This run uses the ASAP7 PDK with modified .lib files. The gates' delay, capacitance and power values were changed, so the results differ from those of the original ASAP7. The other PDK files (.lef, .gds, wire RC) are unchanged.

### config.mk
export PLATFORM = asap7
export DESIGN_NAME = div_unit
export DESIGN_NICKNAME = d
export VERILOG_FILES = /design/src/rtl/div_unit.sv
export SDC_FILE = /design/constraint.sdc
export NUM_CORES = 1
export LEC_CHECK = 0
export BC_NLDM_LIB_FILES = /design/modified/asap7sc7p5t_AO_RVT_FF_nldm_211120.lib /design/modified/asap7sc7p5t_INVBUF_RVT_FF_nldm_220122.lib /design/modified/asap7sc7p5t_OA_RVT_FF_nldm_211120.lib /design/modified/asap7sc7p5t_SIMPLE_RVT_FF_nldm_211120.lib /design/modified/asap7sc7p5t_SEQ_RVT_FF_nldm_220123.lib
export BUFFER_PORTS_ARGS = -buffer_cell BUFx4_ASAP7_75t_R
export CAP_MARGIN = 10
export CORE_ASPECT_RATIO = 1.1
export CORE_MARGIN = 1
export CORE_UTILIZATION = 60
export CORNER = BC
export CTS_CLUSTER_DIAMETER = 5
export CTS_CLUSTER_SIZE = 25
export DETAILED_ROUTE_END_ITERATION = 7
export GPL_TIMING_DRIVEN = 0
export HOLD_SLACK_MARGIN = 3.0
export PLACE_DENSITY = 0.87
export SETUP_SLACK_MARGIN = 50.0
export SLEW_MARGIN = 40
export SYNTH_ARGS = -nofsm -noshare
export SYNTH_HDL_FRONTEND = slang
export SYNTH_SLANG_ARGS = --single-unit
### constraint.sdc
# times in ps, capacitances in fF
create_clock -name clk -period 450 [get_ports clk]
set_clock_uncertainty 20 [all_clocks]
set_input_delay 22.5 -clock clk [delete_from_list [all_inputs] [get_ports clk]]
set_output_delay 22.5 -clock clk [all_outputs]
set_load 1 [all_outputs]
### src/rtl/div_unit.sv
// div_unit: multi-cycle restoring radix-2 divider for RISC-V M-extension div/divu/rem/remu
`ifndef DATA_SIZE
`define DATA_SIZE 32
`endif
`ifndef DIV_FUNC
`define DIV_FUNC 3'b100
`endif
`ifndef DIVU_FUNC
`define DIVU_FUNC 3'b101
`endif
`ifndef REM_FUNC
`define REM_FUNC 3'b110
`endif
`ifndef REMU_FUNC
`define REMU_FUNC 3'b111
`endif

module div_unit #(
  parameter int DATA_W = `DATA_SIZE
) (
  input  logic              clk,
  input  logic              rst,
  input  logic              start_i,
  input  logic [2:0]        func_i,
  input  logic [DATA_W-1:0] op_a_i,
  input  logic [DATA_W-1:0] op_b_i,
  input  logic              flush_i,
  output logic              ready_o,
  output logic              busy_o,
  output logic              valid_o,
  output logic [DATA_W-1:0] result_o
);
  localparam int CW = $clog2(DATA_W);
  localparam logic [DATA_W-1:0] MIN = {1'b1, {(DATA_W-1){1'b0}}};
  typedef enum logic [1:0] {IDLE, CALC, FIX, DONE} state_t;
  state_t state, next;
  logic [DATA_W-1:0] rem, quo, dvs, mag_a, mag_b, q_fix, r_fix;
  logic [DATA_W:0]   shifted, trial;
  logic [CW-1:0]     cnt;
  logic              is_rem, q_neg, r_neg;
  logic              sgn, sa, sb, dz, fast, accept;
  assign sgn    = ~func_i[0];
  assign sa     = sgn & op_a_i[DATA_W-1];
  assign sb     = sgn & op_b_i[DATA_W-1];
  assign mag_a  = sa ? -op_a_i : op_a_i;
  assign mag_b  = sb ? -op_b_i : op_b_i;
  assign dz     = op_b_i == '0;
  assign accept = state == IDLE && start_i && func_i[2] && !flush_i;
`ifdef DIV_FASTPATH_EN
  assign fast   = dz | (sgn && op_a_i == MIN && &op_b_i);
`else
  assign fast   = 1'b0;
`endif
  assign shifted = {rem, quo[DATA_W-1]};
  assign trial   = shifted - {1'b0, dvs};
  assign q_fix   = q_neg ? -quo : quo;
  assign r_fix   = r_neg ? -rem : rem;
  assign ready_o = state == IDLE;
  assign busy_o  = state == CALC || state == FIX;
  assign valid_o = state == DONE;
  always_ff @(posedge clk)
    if (rst) state <= IDLE;
    else     state <= next;
  always_comb begin
    next = state;
    if (flush_i) next = IDLE;
    else
      unique case (state)
        IDLE: if (accept) next = fast ? FIX : CALC;
        CALC: if (cnt == CW'(DATA_W-1)) next = FIX;
        FIX:  next = DONE;
        DONE: next = IDLE;
      endcase
  end
  always_ff @(posedge clk)
    if (rst) begin
      rem      <= '0;
      quo      <= '0;
      dvs      <= '0;
      cnt      <= '0;
      is_rem   <= 1'b0;
      q_neg    <= 1'b0;
      r_neg    <= 1'b0;
      result_o <= '0;
    end else if (accept) begin
      quo    <= fast ? (dz ? '1 : MIN) : mag_a;
      rem    <= (fast && dz) ? mag_a : '0;
      dvs    <= mag_b;
      cnt    <= '0;
      is_rem <= func_i[1];
      q_neg  <= (sa ^ sb) & ~dz;
      r_neg  <= sa;
    end else if (state == CALC) begin
      cnt <= cnt + CW'(1);
      rem <= trial[DATA_W] ? shifted[DATA_W-1:0] : trial[DATA_W-1:0];
      quo <= {quo[DATA_W-2:0], ~trial[DATA_W]};
    end else if (state == FIX && !flush_i)
      result_o <= is_rem ? r_fix : q_fix;
endmodule

### asap7_excerpts/config.mk
# Some lines of asap7/config.mk
# The design's config.mk overrides what is set with ?=.
export DONT_USE_CELLS          = *x1p*_ASAP7* *xp*_ASAP7*
export DONT_USE_CELLS          += SDF* ICG*
export IO_PLACER_H             ?= M4
export IO_PLACER_V             ?= M5
export MIN_ROUTING_LAYER       ?= M2
export MIN_CLK_ROUTING_LAYER   ?= M4
export MAX_ROUTING_LAYER       ?= M7
### asap7_excerpts/tech.lef
# Some lines of asap7/lef/asap7_tech_1x_201209.lef
LAYER M1
  TYPE ROUTING ;
  DIRECTION VERTICAL ;
  PITCH 0.036 ;
  WIDTH 0.018 ;
END M1
LAYER M2
  TYPE ROUTING ;
  DIRECTION HORIZONTAL ;
  WIDTH 0.018 ;
  PITCH 0.045 0.036 ;
END M2
LAYER M3
  TYPE ROUTING ;
  DIRECTION VERTICAL ;
  PITCH 0.036 ;
  WIDTH 0.018 ;
END M3
LAYER M4
  TYPE ROUTING ;
  DIRECTION HORIZONTAL ;
  PITCH 0.048 ;
  WIDTH 0.024 ;
END M4
LAYER M5
  TYPE ROUTING ;
  DIRECTION VERTICAL ;
  PITCH 0.048 ;
  WIDTH 0.024 ;
END M5
LAYER M6
  TYPE ROUTING ;
  DIRECTION HORIZONTAL ;
  PITCH 0.064 ;
  WIDTH 0.032 ;
END M6
LAYER M7
  TYPE ROUTING ;
  DIRECTION VERTICAL ;
  PITCH 0.064 ;
  WIDTH 0.032 ;
  TYPE ROUTING ;
  DIRECTION VERTICAL ;
END M7
# Some lines of asap7/lef/asap7sc7p5t_28_R_1x_220121a.lef
SITE asap7sc7p5t
  CLASS CORE ;
  SIZE 0.054 BY 0.270 ;
END asap7sc7p5t
### asap7_excerpts/setRC.tcl
# Some lines of asap7/setRC.tcl
# kohm/um and fF/um, for estimates until the routed wires are extracted.
set_layer_rc -layer M2 -resistance 4.62311E-02 -capacitance 1.84542E-01
set_layer_rc -layer M3 -resistance 3.63251E-02 -capacitance 1.53955E-01
set_layer_rc -layer M4 -resistance 2.03083E-02 -capacitance 1.89434E-01
set_layer_rc -layer M5 -resistance 1.93005E-02 -capacitance 1.71593E-01
set_layer_rc -layer M6 -resistance 1.18619E-02 -capacitance 1.76146E-01
set_layer_rc -layer M7 -resistance 1.25311E-02 -capacitance 1.47030E-01
set_wire_rc -signal -resistance 3.23151E-02 -capacitance 1.73323E-01
set_wire_rc -clock -resistance 5.13971E-02 -capacitance 1.44549E-01
### asap7_excerpts/modified/cells.lib
/* modified .lib: these are not the original PDK's values */
/* Excerpt of the modified library that the flow read. Cells: for some kinds of gate, the type with
   the most total area after synthesis (run 1). Some cells of the worst setup path after layout (run
   1) are included. Delay tables are given for some arcs of that path, cut to the rows and columns
   near its slews and loads. Of an arc's conditions, only those that set its delay on the path are
   kept. Further tables are examples, with their first few index points only. All files have the
   units and conditions of the first. Everything else is left out. */
/* /design/modified/asap7sc7p5t_AO_RVT_FF_nldm_211120.lib (modified) */
library (asap7sc7p5t_AO_RVT_FF_nldm_211120) {
  delay_model : table_lookup;
  capacitive_load_unit (1,ff);
  leakage_power_unit : "1pW";
  time_unit : "1ps";
  voltage_unit : "1V";
  nom_voltage : 0.77;
  lu_table_template (delay_template_7x7_x1) {
    variable_1 : input_net_transition;
    variable_2 : total_output_net_capacitance;
  }
  power_lut_template (power_template_7x7_x1) {
    variable_1 : input_transition_time;
    variable_2 : total_output_net_capacitance;
  }
  cell (AO21x1_ASAP7_75t_R) {
    area : 0.08748;
    leakage_power () {
      value : 44.2882;
    }
    pin (Y) {
      direction : output;
      function : "(A1 * A2) + (B)";
      max_capacitance : 46.08;
      timing () {
        related_pin : "B";
        timing_sense : positive_unate;
        timing_type : combinational;
        when : "(!A1 * A2)";
        cell_fall (delay_template_7x7_x1) {
          index_1 ("5, 10");
          index_2 ("0.72, 1.44, 2.88");
          values ( \
            "15.8851, 18.199, 22.219", \
            "17.0667, 19.3825, 23.3906" \
          );
        }
      }
      internal_power () {
        related_pin : "B";
        when : "(!A1 * !A2)";
        rise_power (power_template_7x7_x1) {
          index_1 ("5, 10");
          index_2 ("0.72, 1.44, 2.88");
          values ( \
            "0.150721, 0.157812, 0.163961", \
            "0.143484, 0.149319, 0.155683" \
          );
        }
      }
    }
    pin (A1) {
      direction : input;
      capacitance : 0.75021;
    }
    pin (A2) {
      direction : input;
      capacitance : 0.767349;
    }
    pin (B) {
      direction : input;
      capacitance : 0.7677;
    }
  }
  cell (AO32x1_ASAP7_75t_R) {
    area : 0.11664;
    pin (Y) {
      direction : output;
      function : "(A1 * A2 * A3) + (B1 * B2)";
      max_capacitance : 46.08;
      timing () {
        related_pin : "A3";
        timing_sense : positive_unate;
        timing_type : combinational;
        when : "(A1 * A2 * B1 * !B2)";
        cell_fall (delay_template_7x7_x1) {
          index_1 ("5, 10");
          index_2 ("0.72, 1.44");
          values ( \
            "23.1166, 25.7352", \
            "24.3649, 26.9893" \
          );
        }
      }
    }
    pin (A1) {
      direction : input;
      capacitance : 0.672679;
    }
    pin (A2) {
      direction : input;
      capacitance : 0.568382;
    }
    pin (A3) {
      direction : input;
      capacitance : 0.626112;
    }
    pin (B1) {
      direction : input;
      capacitance : 0.58795;
    }
    pin (B2) {
      direction : input;
      capacitance : 0.536138;
    }
  }
}
/* /design/modified/asap7sc7p5t_INVBUF_RVT_FF_nldm_220122.lib (modified) */
library (asap7sc7p5t_INVBUF_RVT_FF_nldm_211120) {
  lu_table_template (delay_template_7x7_x1) {
    variable_1 : input_net_transition;
    variable_2 : total_output_net_capacitance;
  }
  cell (BUFx2_ASAP7_75t_R) {
    area : 0.0729;
    leakage_power () {
      value : 68.7131;
    }
    pin (Y) {
      direction : output;
      function : "A";
      max_capacitance : 92.16;
      timing () {
        related_pin : "A";
        timing_sense : positive_unate;
        timing_type : combinational;
        cell_fall (delay_template_7x7_x1) {
          index_1 ("5, 10");
          index_2 ("1.44, 2.88");
          values ( \
            "18.6192, 21.6916", \
            "20.8959, 23.9707" \
          );
        }
      }
    }
    pin (A) {
      direction : input;
      capacitance : 0.490486;
    }
  }
  cell (BUFx6f_ASAP7_75t_R) {
    area : 0.1458;
    pin (Y) {
      direction : output;
      function : "A";
      max_capacitance : 184.32;
      timing () {
        related_pin : "A";
        timing_sense : positive_unate;
        timing_type : combinational;
        cell_fall (delay_template_7x7_x1) {
          index_1 ("10, 20");
          index_2 ("2.88, 5.76, 11.52, 23.04");
          values ( \
            "18.5775, 20.8279, 24.6655, 31.41", \
            "22.8524, 25.1377, 28.905, 35.6457" \
          );
        }
      }
    }
    pin (A) {
      direction : input;
      capacitance : 1.13319;
    }
  }
  cell (INVx1_ASAP7_75t_R) {
    area : 0.04374;
    leakage_power () {
      value : 15.9819;
    }
    pin (Y) {
      direction : output;
      function : "!A";
      max_capacitance : 46.08;
      timing () {
        related_pin : "A";
        timing_sense : negative_unate;
        timing_type : combinational;
        cell_rise (delay_template_7x7_x1) {
          index_1 ("5, 10");
          index_2 ("0.72, 1.44, 2.88");
          values ( \
            "3.91253, 5.40021, 8.31334", \
            "5.02593, 6.66703, 9.56703" \
          );
        }
      }
    }
    pin (A) {
      direction : input;
      capacitance : 0.64953;
    }
  }
}
/* /design/modified/asap7sc7p5t_OA_RVT_FF_nldm_211120.lib (modified) */
library (asap7sc7p5t_OA_RVT_FF_nldm_211120) {
  lu_table_template (delay_template_7x7_x1) {
    variable_1 : input_net_transition;
    variable_2 : total_output_net_capacitance;
  }
  cell (OA211x2_ASAP7_75t_R) {
    area : 0.11664;
    leakage_power () {
      value : 68.1194;
    }
    pin (Y) {
      direction : output;
      function : "(A1 * B * C) + (A2 * B * C)";
      max_capacitance : 92.16;
      timing () {
        related_pin : "A2";
        timing_sense : positive_unate;
        timing_type : combinational;
        cell_fall (delay_template_7x7_x1) {
          index_1 ("10, 20, 40");
          index_2 ("1.44, 2.88");
          values ( \
            "21.4373, 23.9727", \
            "24.2212, 26.7568", \
            "29.3519, 31.8667" \
          );
        }
      }
    }
    pin (A1) {
      direction : input;
      capacitance : 0.551989;
    }
    pin (A2) {
      direction : input;
      capacitance : 0.581827;
    }
    pin (B) {
      direction : input;
      capacitance : 0.445757;
    }
    pin (C) {
      direction : input;
      capacitance : 0.456206;
    }
  }
}
/* /design/modified/asap7sc7p5t_SIMPLE_RVT_FF_nldm_211120.lib (modified) */
library (asap7sc7p5t_SIMPLE_RVT_FF_nldm_250407) {
  lu_table_template (delay_template_7x7) {
    variable_1 : input_net_transition;
    variable_2 : total_output_net_capacitance;
  }
  power_lut_template (power_template_7x7) {
    variable_1 : input_transition_time;
    variable_2 : total_output_net_capacitance;
  }
  cell (AND2x2_ASAP7_75t_R) {
    area : 0.08748;
    cell_leakage_power : 65.8004;
    leakage_power () {
      value : 65.8004;
    }
    pin (Y) {
      direction : output;
      function : "(A * B)";
      max_capacitance : 92.16;
      timing () {
        related_pin : "A";
        timing_sense : positive_unate;
        timing_type : combinational;
        cell_rise (delay_template_7x7) {
          index_1 ("5, 10");
          index_2 ("1.44, 2.88");
          values ( \
            "14.8064, 17.3417", \
            "15.7947, 18.3276" \
          );
        }
      }
    }
    pin (A) {
      direction : input;
      capacitance : 0.475043;
    }
    pin (B) {
      direction : input;
      capacitance : 0.484689;
    }
  }
  cell (MAJx2_ASAP7_75t_R) {
    area : 0.13122;
    cell_leakage_power : 78.106;
    leakage_power () {
      value : 78.106;
    }
    pin (Y) {
      direction : output;
      function : "(A * B) + (A * C) + (B * C)";
      max_capacitance : 92.16;
      timing () {
        related_pin : "A";
        timing_sense : positive_unate;
        timing_type : combinational;
        cell_rise (delay_template_7x7) {
          index_1 ("5, 10");
          index_2 ("1.44, 2.88");
          values ( \
            "24.2814, 28.0381", \
            "26.3917, 30.1426" \
          );
        }
      }
    }
    pin (A) {
      direction : input;
      capacitance : 0.633685;
    }
    pin (B) {
      direction : input;
      capacitance : 1.20067;
    }
    pin (C) {
      direction : input;
      capacitance : 1.03398;
    }
  }
  cell (NAND2x1_ASAP7_75t_R) {
    area : 0.08748;
    cell_leakage_power : 53.3066;
    leakage_power () {
      value : 53.3066;
    }
    pin (Y) {
      direction : output;
      function : "(!A) + (!B)";
      max_capacitance : 46.08;
      timing () {
        related_pin : "A";
        timing_sense : negative_unate;
        timing_type : combinational;
        cell_rise (delay_template_7x7) {
          index_1 ("5, 10");
          index_2 ("0.72, 1.44");
          values ( \
            "8.22024, 10.3426", \
            "9.95762, 12.0927" \
          );
        }
      }
    }
    pin (A) {
      direction : input;
      capacitance : 1.03582;
    }
    pin (B) {
      direction : input;
      capacitance : 1.03733;
    }
  }
  cell (NOR2x1_ASAP7_75t_R) {
    area : 0.08748;
    cell_leakage_power : 27.065;
    leakage_power () {
      value : 27.065;
    }
    pin (Y) {
      direction : output;
      function : "(!A * !B)";
      max_capacitance : 46.08;
      timing () {
        related_pin : "A";
        timing_sense : negative_unate;
        timing_type : combinational;
        cell_rise (delay_template_7x7) {
          index_1 ("5, 10");
          index_2 ("0.72, 1.44");
          values ( \
            "6.38392, 8.16131", \
            "7.53061, 9.36473" \
          );
        }
      }
    }
    pin (A) {
      direction : input;
      capacitance : 0.980496;
    }
    pin (B) {
      direction : input;
      capacitance : 0.993771;
    }
  }
  cell (OR3x1_ASAP7_75t_R) {
    area : 0.08748;
    cell_leakage_power : 50.2366;
    leakage_power () {
      value : 50.2366;
    }
    pin (Y) {
      direction : output;
      function : "(A) + (B) + (C)";
      max_capacitance : 46.08;
      timing () {
        related_pin : "A";
        timing_sense : positive_unate;
        timing_type : combinational;
        cell_fall (delay_template_7x7) {
          index_1 ("10, 20, 40");
          index_2 ("0.72, 1.44, 2.88, 5.76");
          values ( \
            "22.8844, 25.9246, 30.9935, 39.788", \
            "26.274, 29.3117, 34.3809, 43.179", \
            "31.5745, 34.7153, 39.915, 48.8914" \
          );
        }
      }
    }
    pin (A) {
      direction : input;
      capacitance : 0.522956;
    }
    pin (B) {
      direction : input;
      capacitance : 0.49055;
    }
    pin (C) {
      direction : input;
      capacitance : 0.517014;
    }
  }
  cell (OR5x1_ASAP7_75t_R) {
    area : 0.11664;
    pin (Y) {
      direction : output;
      function : "(A) + (B) + (C) + (D) + (E)";
      max_capacitance : 46.08;
      timing () {
        related_pin : "E";
        timing_sense : positive_unate;
        timing_type : combinational;
        cell_fall (delay_template_7x7) {
          index_1 ("10, 20, 40");
          index_2 ("1.44, 2.88, 5.76, 11.52");
          values ( \
            "42.2582, 48.4016, 58.51, 76.0417", \
            "43.9919, 50.1267, 60.2201, 77.7525", \
            "46.839, 52.9801, 63.1111, 80.6528" \
          );
        }
      }
    }
    pin (A) {
      direction : input;
      capacitance : 0.453872;
    }
    pin (B) {
      direction : input;
      capacitance : 0.417982;
    }
    pin (C) {
      direction : input;
      capacitance : 0.416379;
    }
    pin (D) {
      direction : input;
      capacitance : 0.416704;
    }
    pin (E) {
      direction : input;
      capacitance : 0.449319;
    }
  }
  cell (XNOR2x2_ASAP7_75t_R) {
    area : 0.16038;
    cell_leakage_power : 86.4444;
    leakage_power () {
      value : 86.4444;
    }
    pin (Y) {
      direction : output;
      function : "(A * B) + (!A * !B)";
      max_capacitance : 92.16;
      timing () {
        related_pin : "A";
        timing_sense : non_unate;
        timing_type : combinational;
        cell_rise (delay_template_7x7) {
          index_1 ("5, 10, 20");
          index_2 ("1.44, 2.88, 5.76");
          values ( \
            "16.3809, 18.1721, 21.3881", \
            "17.2937, 19.0892, 22.3019", \
            "18.8912, 20.6844, 23.9054" \
          );
        }
      }
      internal_power () {
        related_pin : "B";
        rise_power (power_template_7x7) {
          index_1 ("5, 10, 20");
          index_2 ("1.44, 2.88");
          values ( \
            "1.98595, 2.01729", \
            "1.96698, 1.99645", \
            "1.95548, 1.98553" \
          );
        }
      }
    }
    pin (A) {
      direction : input;
      capacitance : 1.20129;
    }
    pin (B) {
      direction : input;
      capacitance : 1.12592;
    }
  }
}
/* /design/modified/asap7sc7p5t_SEQ_RVT_FF_nldm_220123.lib (modified) */
library (asap7sc7p5t_SEQ_RVT_FF_nldm_220123) {
  lu_table_template (delay_template_7x7) {
    variable_1 : input_net_transition;
    variable_2 : total_output_net_capacitance;
  }
  power_lut_template (passive_power_template_7x1) {
    variable_1 : input_transition_time;
  }
  cell (DFFHQNx1_ASAP7_75t_R) {
    area : 0.2916;
    leakage_power () {
      value : 94.9397;
    }
    pin (QN) {
      direction : output;
      function : "IQN";
      max_capacitance : 46.08;
      timing () {
        related_pin : "CLK";
        timing_sense : non_unate;
        timing_type : rising_edge;
        cell_rise (delay_template_7x7) {
          index_1 ("5, 10");
          index_2 ("0.72, 1.44, 2.88");
          values ( \
            "38.4806, 42.2783, 48.4875", \
            "40.2737, 44.026, 50.2423" \
          );
        }
      }
    }
    pin (CLK) {
      direction : input;
      capacitance : 0.480249;
      internal_power () {
        when : "(!D * !QN)";
        fall_power (passive_power_template_7x1) {
          index_1 ("5, 10");
          values ( \
            "0.715339, 0.709565" \
          );
        }
      }
    }
    pin (D) {
      direction : input;
      capacitance : 0.571642;
    }
    ff (IQN,IQNN) {
      clocked_on : "CLK";
      next_state : "!D";
    }
  }
}
(results with the modified .lib)
# Word level (Yosys, flattened, before mapping)
# Cells that the tools add are included.
# totals
reg_bits	138
input_bits	71
output_inout_bits	35
word_cells	54
# classes
n_addsub	6
eq_ne	6
n_mux	11
bitwise_logic	9
n_reduce_logical	13
# op_table
cell	count
two-way mux 32 bit	8
negation 32 bit	4
subtractor 33 x 32 -> 33 bit	1
logical NOT 32 bit	1
case mux 2 bit (4 select lines)	1
adder 5 x 1 -> 5 bit, second input constant	1
equality test 5 bit, second input constant	1
NOT 1 bit	5
equality test 2 bit, second input constant	2
logical AND 1 bit	4
two-way mux 2 bit	2
inequality test 2 x 1 -> 1 bit, second input constant	2
OR reduction 2 bit	2
bitwise AND 1 bit	3
AND reduction 3 bit	1
equality test 2 x 1 -> 1 bit, second input constant	1
logical NOT 2 bit	1
AND reduction 2 bit	1
nonzero test 2 bit	1
logical NOT 1 bit	1
logical OR 1 bit	1
bitwise XOR 1 bit	1

# Logic depth before layout (Yosys ltp)
# Gate-level depths: netlist (run 1).
# logic_depth
word_depth	6
mapped_depth	14
depth_no_buf	11

# Worst setup path after synthesis (run 1)
# Ideal clock, no wire load.
# synth_timing
path_kind	reg2reg
start	reg dvs[0]
end	reg rem[18]
setup_time_ps	17.6
arrival_time_ps	362.2
required_time_ps	412.4
setup_slack_ps	50.2
stages_incl_launch_ff	15
n_path_buf	3
period_less_slack_ps	399.8
cell_sequence	DFFHQNx1 -> INVx1 -> AND2x2 -> FAx1 -> MAJx2 -> OA211x2 -> OA211x2 -> OR3x1 -> AO221x1 -> BUFx3 -> XNOR2x2 -> BUFx3 -> BUFx2 -> OR3x1 -> AND4x1
# synth_via
elab_chain_len	2
# synth_lines
element	line	text
from (decl)	37	logic [DATA_W-1:0] rem, quo, dvs, mag_a, mag_b, q_fix, r_fix;
from (signal assigned)	88	dvs <= mag_b;
subtractor 33 x 32 -> 33 bit	55	assign trial = shifted - {1'b0, dvs};
two-way mux 32 bit	95	rem <= trial[DATA_W] ? shifted[DATA_W-1:0] : trial[DATA_W-1:0];
to (signal assigned)	87	rem <= (fast && dz) ? mag_a : '0;
to (signal assigned)	95	
to (decl)	37	
# No other way between the ends.
# A chain may end at the register's enable or synchronous reset.

# Worst setup path in the final report (run 1)
# layout_timing
start	in op_b_i[0]
end	reg q_neg
# layout_via
elab_chain_len	3
# layout_lines
element	line	text
from (decl)	26	input logic [DATA_W-1:0] op_b_i,
logical NOT 32 bit	47	assign dz = op_b_i == '0;
NOT 1 bit	91	q_neg <= (sa ^ sb) & ~dz;
bitwise AND 1 bit	91	
to (signal assigned)	91	
to (decl)	40	logic is_rem, q_neg, r_neg;
# No other way between the ends.

# The excerpt's cells in the synthesized netlist (run 1)
# synth_cells_by_type
lib_cell	count	area_um2
DFFHQNx1	138	40.241
XNOR2x2	116	18.604
AO21x1	144	12.597
OA211x2	78	9.098
BUFx2	124	9.040
AND2x2	100	8.748
OR3x1	96	8.398
NAND2x1	68	5.949
INVx1	90	3.937
NOR2x1	19	1.662
MAJx2	12	1.575
AO32x1	8	0.933
OR5x1	7	0.816
BUFx6f	1	0.146
types not in the excerpt (24)	425	51.890
all cells	1426	173.633

# Slew, load and delay along the final worst setup path (run 1)
# Extracted parasitics: loads include the wires, and delays are computed at the effective capacitance, not at the whole load.
# layout_launch
path_kind	in2reg
input_arrival_ps	22.5
# layout_path_arcs
lib_cell	arc	edges	input_wire_delay_ps	input_transition_ps	load_cap_fF	arc_delay_ps	t_out_ps
BUFx2	A to Y	fall to fall	0.0	0.1	0.77	15.0	37.5
BUFx2	A to Y	fall to fall	0.1	7.3	0.73	18.1	55.7
BUFx4	A to Y	fall to fall	0.1	7.2	2.14	26.3	82.1
OR5x1	A to Y	fall to fall	0.2	11.6	2.98	41.4	123.6
OR4x2	D to Y	fall to fall	0.3	28.1	5.17	50.0	173.9
OR3x1	A to Y	fall to fall	0.9	27.5	1.28	30.6	205.4
BUFx6f	A to Y	fall to fall	0.1	13.9	6.56	22.6	228.1
OR3x1	A to Y	fall to fall	1.3	13.8	2.57	31.1	260.5
OR3x1	C to Y	fall to fall	0.2	21.7	3.97	38.1	298.7
OR5x1	E to Y	fall to fall	0.3	30.2	3.50	53.4	352.5
OA211x2	A2 to Y	fall to fall	0.8	32.0	1.20	26.8	380.1
AO21x1	B to Y	fall to fall	0.2	9.5	0.65	16.7	397.0
BUFx2	A to Y	fall to fall	0.1	7.5	0.74	18.2	415.3
AO32x1	A3 to Y	fall to fall	0.1	7.3	0.64	23.4	438.7
BUFx2	A to Y	fall to fall	0.0	9.2	0.94	19.5	458.2
# layout_capture
arrival_time_ps	458.3
required_time_ps	512.9
setup_slack_ps	54.5

(results with the modified .lib)
==> impl_metrics.toml, run 1 <==
[finish]
nets = 1885
area_growth_pct = 22.2
diodes = 0
seqCellArea_um2 = 40.2
multi_input_area_um2 = 120
drive_above_1_share_pct = 54.6
fillers = 1199

[timing]
max_slew_margin_pct = 75.3
fmax_mhz = 2530
setup_viol_count_final = 0
drv_slew = 0
fin_crit_sh_pct = 87.9
rsz0062_at_grt = "false"
fin_crit_ps = 395
finalHoldViolCount = 0
setup_slack_ps = 54.5
tightest_slew_ps = 78.9
fin_tns_setup_ps = 0

[critical_path]
reg2reg_to = "rem[30]"
start_kind = "primary input"
cp_common_cell = "BUFx2"
cp_cell_sequence = "BUFx2, BUFx2, BUFx4, OR5x1, OR4x2, OR3x1, BUFx6f, OR3x1, OR3x1, OR5x1, OA211x2, AO21x1, BUFx2, AO32x1, BUFx2"
critPathSlowestCell = "OR5x1"
r2r-start = "dvs[0]"
slowest_delay_ps = 53
worst_setup_path_end_kind = "register"
arrival_ps = 458
path_buf_inv = 6
reg2reg_depth = 14
crit_fanout = 7
crit_required_ps = 513
cp_top_family = "simple AND/OR/NAND/NOR gates"
criticalPathCategory = "primary input to register"
r2r_slack_ps = 55

[drt]
drt-initial-drc-count = 525
firstDrtPassIters = 4
routed_wl_um = 5370
m2_length_um = 1600
wire_per_inst_um = 2.74
remaining_drc_errors = 0
wl_m3_um = 2750
via_per_inst = 8.32
vias = 16300
m4_length_um = 811
ant_nets = 0

[global_routing]
grt_pass1_vias = 14500
grt-ovfl-total = 0
track_usage_pct = 17.7
grt_max_degree = 17
grt_pass1_wl_um = 7990

[logic_synthesis]
yosys-top-cells-area = "DFFHQNx1, XNOR2x2, AO21x1"
async_flop_share_pct = 0
syn_area_per_cell_um2 = 0.122
synthDistinctLibCells = 38
ys.flop_type = "DFFHQNx1"
ys_ff_latch = 138
synth_fp_nets = 1498
yosysMostFrequentCell = "AO21x1"
netlist_instances = 1426
seq_area_frac_synth_pct = 23.2
synth_commonest_cells = "AO21x1, DFFHQNx1, BUFx2"
ys_warn_count = 1
netlist_area_um2 = 174
synth_area_leader_cell = "DFFHQNx1"
synth_top_cell_area_share_pct = 23.2

[placed_design]
place_ws_ps = 17.8
portBuffers = 104
gp_congestion = 0.662
hpwl_um = 3570

[clock_tree]
cts_buffer_depth = 2
clkSinkCount = 138
cts_htree_levels = 4
numCtsBuffers = 17
cts_tree = "done"
cts-root-buf = "BUFx4"
clkTransAtPathRegs_ps = 17
insertion_delay_ps = 92

[power]
peakVddDrop_mv = 3.89
power.share.switching_pct = 27.1
intPower_mw = 1.38
p_leak_nw = 105
seqPwrFrac_pct = 25.8
power_switching_mw = 0.512
clockPowerShare_pct = 30.1
powerDensity_nw_per_um2 = 8910
comb_power_share_pct = 44.1

[hold_path]
hp-start = "start_i"
holdPathStages = 5
min_to = "rem[3]"
hold_path_class = "primary input to register"

[floorplan]
coreArea_um2 = 283
io_pins = 106
initial_utilization_pct = 61.3
die_w_um = 18.2
die_h_um = 19.8
dieArea_um2 = 361
row_count = 65

[status]
status = "finished clean"

[job]
drv_cap = 0
-- layer usage --
layer / global-route usage [%] / vias to the layer above / part of all wire, %
M3: 38.2 / 1756 / 51
M7: 0 / - / 0
M1: - / 5819 / -
M6: 0 / 2 / 0.11
M4: 5.41 / 217 / 15
M2: 37.4 / 8479 / 30
M5: 4.85 / 10 / 3.7
-- state kept, by name, summed over array words and instances (netlist names) --
register  cells
cnt           5
dvs          32
is_rem        1
q_neg         1
quo          32
r_neg         1
rem          32
result_o     32
state         2
-- area by class of cell --
type | instances | share of cell area [%]
plain buffers | 127 | 4.51
flip-flops and latches | 138 | 19.0
well taps | 130 | 1.79
repair buffers | 368 | 14.1
multi-input cells | 1071 | 56.6
clock inverters | 11 | 0.412
inverters | 90 | 1.86
clock buffers | 21 | 1.72
-- cell usage in the layout (no fill, tap or decap), types with 20 or more instances in the layout --
cell / netlist / layout
BUFx2: 124 / 382
AO21x1: 144 / 144
DFFHQNx1: 138 / 138
XNOR2x2: 116 / 116
BUFx4: 0 / 105
AND2x2: 100 / 100
OR3x1: 96 / 96
INVx1: 90 / 90
OA211x2: 78 / 78
AND3x1: 69 / 69
NAND2x1: 68 / 68
OA21x2: 64 / 64
XOR2x2: 58 / 58
AND4x1: 39 / 39
OAI22x1: 32 / 32
OR2x2: 30 / 30
AO22x1: 27 / 27
AOI211x1: 20 / 20
-- per-stage QoR --
step	instance area [um2]	utilization [%]	std cells	total power [mW]	hold slack, ps
floorplan	174	-	1426	1.11	9.12
global route	212	74.9	1956	1.91	3.75
detailed placement	188	66.4	1660	1.21	25.7
finish	212	74.9	1956	1.89	5.77
global placement	188	66.4	1660	1.21	26.1
CTS	212	74.7	1952	1.85	3.88
-- worst register-to-register path: cells and delay by family (launching register included) --
family	cells	stage delay (ps)
simple gates	4	85
flops	1	46
compound gates	3	71
buf+inv	4	82
fa+ha+maj	2	67
xor+xnor	1	19
-- power groups by stage --
| stage | Combinational [mW] | Sequential, mW | Clock [mW] |
|---|---|---|---|
| 6_report | 0.833 | 0.488 | 0.569 |
| 5_1_grt | 0.845 | 0.488 | 0.579 |
| 4_1_cts | 0.804 | 0.487 | 0.557 |
| 3_5_place_dp | 0.707 | 0.504 | 0 |
| 3_3_place_gp | 0.702 | 0.503 | 0 |
| 2_1_floorplan | 0.611 | 0.501 | 0 |
-- timing repair --
action                                  CTS  global route
pin swaps                                 3             3
setup buffers                             2             4
resized for setup                        10             2
gates cloned                              1             0
endpoints found under the hold margin    75             0
hold buffers                            257             0
endpoints found under the setup margin   26            27
-- worst max path at each step --
| stage | from | end | cells past startpoint |
|---|---|---|---|
| 2_1_floorplan | dvs[0] | rem[18] | 14 |
| 3_3_place_gp | dvs[0] | rem[17] | 14 |
| 3_5_place_dp | dvs[0] | rem[16] | 14 |
| 4_1_cts | dvs[0] | rem[30] | 14 |
| 5_1_grt | dvs[0] | rem[19] | 14 |
| 6_report | op_b_i[0] | q_neg | 15 |
-- cell families (layout without fill, tap and decap cells) --
logic type / count (synthesis) / in the layout / share of synthesized area (%)
simple gates: 454 / 454 / 23.9
compound gates: 430 / 430 / 28.2
buf+inv: 217 / 617 / 7.66
xor+xnor: 174 / 174 / 16.1
flops: 138 / 138 / 23.2
fa+ha+maj: 13 / 13 / 1.02
Power figures use the tool's default switching activity.
==> run 2: changes to the inputs <==
--- a/config.mk
+++ b/config.mk
@@ -5,6 +5,7 @@
 export SDC_FILE = /design/constraint.sdc
 export NUM_CORES = 1
 export LEC_CHECK = 0
+export ABC_AREA = 1
 export BC_NLDM_LIB_FILES = /design/modified/asap7sc7p5t_AO_RVT_FF_nldm_211120.lib /design/modified/asap7sc7p5t_INVBUF_RVT_FF_nldm_220122.lib /design/modified/asap7sc7p5t_OA_RVT_FF_nldm_211120.lib /design/modified/asap7sc7p5t_SIMPLE_RVT_FF_nldm_211120.lib /design/modified/asap7sc7p5t_SEQ_RVT_FF_nldm_220123.lib
 export BUFFER_PORTS_ARGS = -buffer_cell BUFx4_ASAP7_75t_R
 export CAP_MARGIN = 10
@@ -17,7 +18,7 @@
 export DETAILED_ROUTE_END_ITERATION = 7
 export GPL_TIMING_DRIVEN = 0
 export HOLD_SLACK_MARGIN = 3.0
-export PLACE_DENSITY = 0.87
+export PLACE_DENSITY = 0.86
 export SETUP_SLACK_MARGIN = 50.0
 export SLEW_MARGIN = 40
 export SYNTH_ARGS = -nofsm -noshare
(results with the modified .lib)
==> impl_metrics.toml, run 2 <==
[status]
status = "finished clean"

[hold_path]
hold_path_class = "primary input to register"
min_to = "dvs[5]"
hp-start = "op_b_i[5]"
holdPathStages = 7

[critical_path]
slowest_delay_ps = 63
critPathSlowestCell = "DFFHQNx1"
worst_setup_path_end_kind = "register"
crit_required_ps = 504
path_buf_inv = 4
criticalPathCategory = "register to register"
r2r-start = "quo[31]"
start_kind = "register"
cp_cell_sequence = "INVx1, NOR2x1, FAx1, INVx1, NOR2x1, OAI21x1, NOR2x2, OAI21x1, AOI21x1, NOR2x2, XOR2x2, BUFx12f, OAI21x1, OAI21x1, INVx2, NOR2x2"
arrival_ps = 400
reg2reg_depth = 16
cp_common_cell = "OAI21x1"
reg2reg_to = "rem[25]"
crit_fanout = 10
cp_top_family = "flip-flops"
r2r_slack_ps = 104

[clock_tree]
cts_tree = "done"
clkTransAtPathRegs_ps = 18
cts-root-buf = "BUFx4"
clkSinkCount = 138
insertion_delay_ps = 89
numCtsBuffers = 17
cts_htree_levels = 4
cts_buffer_depth = 2
post-cts-setup-buffer-count = 0
cts_resized = 0

[drt]
vias = 17800
wire_per_inst_um = 2.11
drt-initial-drc-count = 288
ant_nets = 0
routed_wl_um = 5360
via_per_inst = 7.00
remaining_drc_errors = 0
firstDrtPassIters = 4

[floorplan]
coreArea_um2 = 346
io_pins = 106
dieArea_um2 = 430
initial_utilization_pct = 60.8
row_count = 72
die_h_um = 21.6
die_w_um = 19.9

[timing]
fmax_mhz = 2890
fin_tns_setup_ps = 0
fin_crit_sh_pct = 76.9
rsz0062_at_grt = "false"
finalHoldViolCount = 0
setup_viol_count_final = 0
max_slew_margin_pct = 69.8
fin_crit_ps = 346
holdWs_ps = 6.20
drv_slew = 0
tightest_slew_ps = 96.6

[finish]
final_common_cell = "INVx1"
fillers = 1639
nets = 2457
layout_common_cells = "INVx1, BUFx2, NOR2x1"
drive_above_1_share_pct = 34.4
area_growth_pct = 19.8
diodes = 0
final_util_pct = 72.8

[logic_synthesis]
ys_ff_latch = 138
syn_area_per_cell_um2 = 0.107
synth_fp_nets = 2044
synth_area_leader_cell = "DFFHQNx1"
synth_top_cell_area_share_pct = 19.1
netlist_area_um2 = 211
seq_area_frac_synth_pct = 19.1
yosysMostFrequentCell = "INVx1"
synthDistinctLibCells = 46
ys_warn_count = 1
ys.flop_type = "DFFHQNx1"
yosys-top-cells-area = "DFFHQNx1, OAI21x1, NOR2x1"
netlist_instances = 1972
synth_commonest_cells = "INVx1, NOR2x1, OAI21x1"
async_flop_share_pct = 0

[power]
total_power_mw = 1.80
p_leak_nw = 119
peakVddDrop_mv = 2.94
powerDensity_nw_per_um2 = 7130

[global_routing]
grt_max_degree = 17
grt_pass1_wl_um = 8390
track_usage_pct = 15.4
grt-ovfl-total = 0
grt_pass1_vias = 16600

[job]
drv_cap = 0

[placed_design]
gp_congestion = 0.600
portBuffers = 104
hpwl_um = 4070
## run 2: changes by cell type in the layout (fill, tap and decap cells not counted), sizes merged, moves of 34 or more
cell,previous run,this run
OAI21,19,240
INV,101,416
AND2,100,35
NAND2,68,192
XOR2,58,92
XNOR2,116,34
NOR2,19,302
OA211,78,7
OR3,96,5
## run 2: cell type report
class | instances | area [um2] | share of cell area (%)
plain buffers | 108 | 11.3 | 4.49
flip-flops and latches | 138 | 40.2 | 16.0
multi-input cells | 1319 | 141 | 55.7
clock buffers | 19 | 3.56 | 1.41
clock inverters | 13 | 2.14 | 0.850
inverters | 407 | 18.4 | 7.30
well taps | 144 | 4.20 | 1.66
repair buffers | 394 | 31.8 | 12.6
## run 2: routing by layer
| layer | global-route usage (%) | vias up | routed length (um) | share of wire [%] |
|---|---|---|---|---|
| M6 | 0.178 | 2 | 11 | 0.21 |
| M7 | 0.251 | - | 11 | 0.21 |
| M1 | - | 7001 | - | - |
| M2 | 33.1 | 9473 | 1760 | 33 |
| M4 | 3.95 | 130 | 629 | 12 |
| M5 | 2.65 | 6 | 119 | 2.2 |
| M3 | 34.4 | 1191 | 2830 | 53 |
## run 2: report_power, final
part | switching (mW) | total (mW) | internal [mW]
Clock | 0.216 | 0.591 | 0.375
Combinational | 0.326 | 0.723 | 0.397
Sequential | 0.0137 | 0.484 | 0.470
## run 2: tightest hold or removal path, stage by stage
cell	delay, ps
BUFx2	14
BUFx4	24
BUFx2	20
XOR2x2	13
BUFx2	16
AO21x1	13
INVx1	4
## run 2: what timing repair did
action	CTS	global route
setup endpoints to repair	0	0
endpoints found under the hold margin	84	0
hold buffers	290	0
## run 2: per-stage QoR
step / cells / worst slack (ps) / area, um2
floorplan: 1972 / 146 / 211
detailed placement: 2220 / 117 / 225
global route: 2542 / 96.9 / 252
global placement: 2220 / 119 / 225
finish: 2542 / 104 / 252
CTS: 2542 / 112 / 252
## run 2: how the worst max path moves through the flow
| stage | slack, ps | to | depth (start not counted) | startpoint |
|---|---|---|---|---|
| after CTS | 112 | rem[25] | 16 | quo[31] |
| after global placement | 119 | quo[0] | 14 | quo[31] |
| final | 104 | rem[25] | 16 | quo[31] |
| after floorplan | 146 | quo[0] | 14 | quo[31] |
| after detailed placement | 117 | rem[25] | 16 | quo[31] |
| after global routing | 97 | rem[28] | 16 | quo[31] |
## run 2: kinds of logic after synthesis
logic type | Yosys count | share of synthesized area, %
adders and majority gates | 1 | 0.0969
and+or+nand+nor | 636 | 28.5
buffers and inverters | 515 | 14.1
DFF | 138 | 19.1
xor gates and xnor gates | 126 | 9.67
AOI/OAI and AO/OA | 556 | 28.5
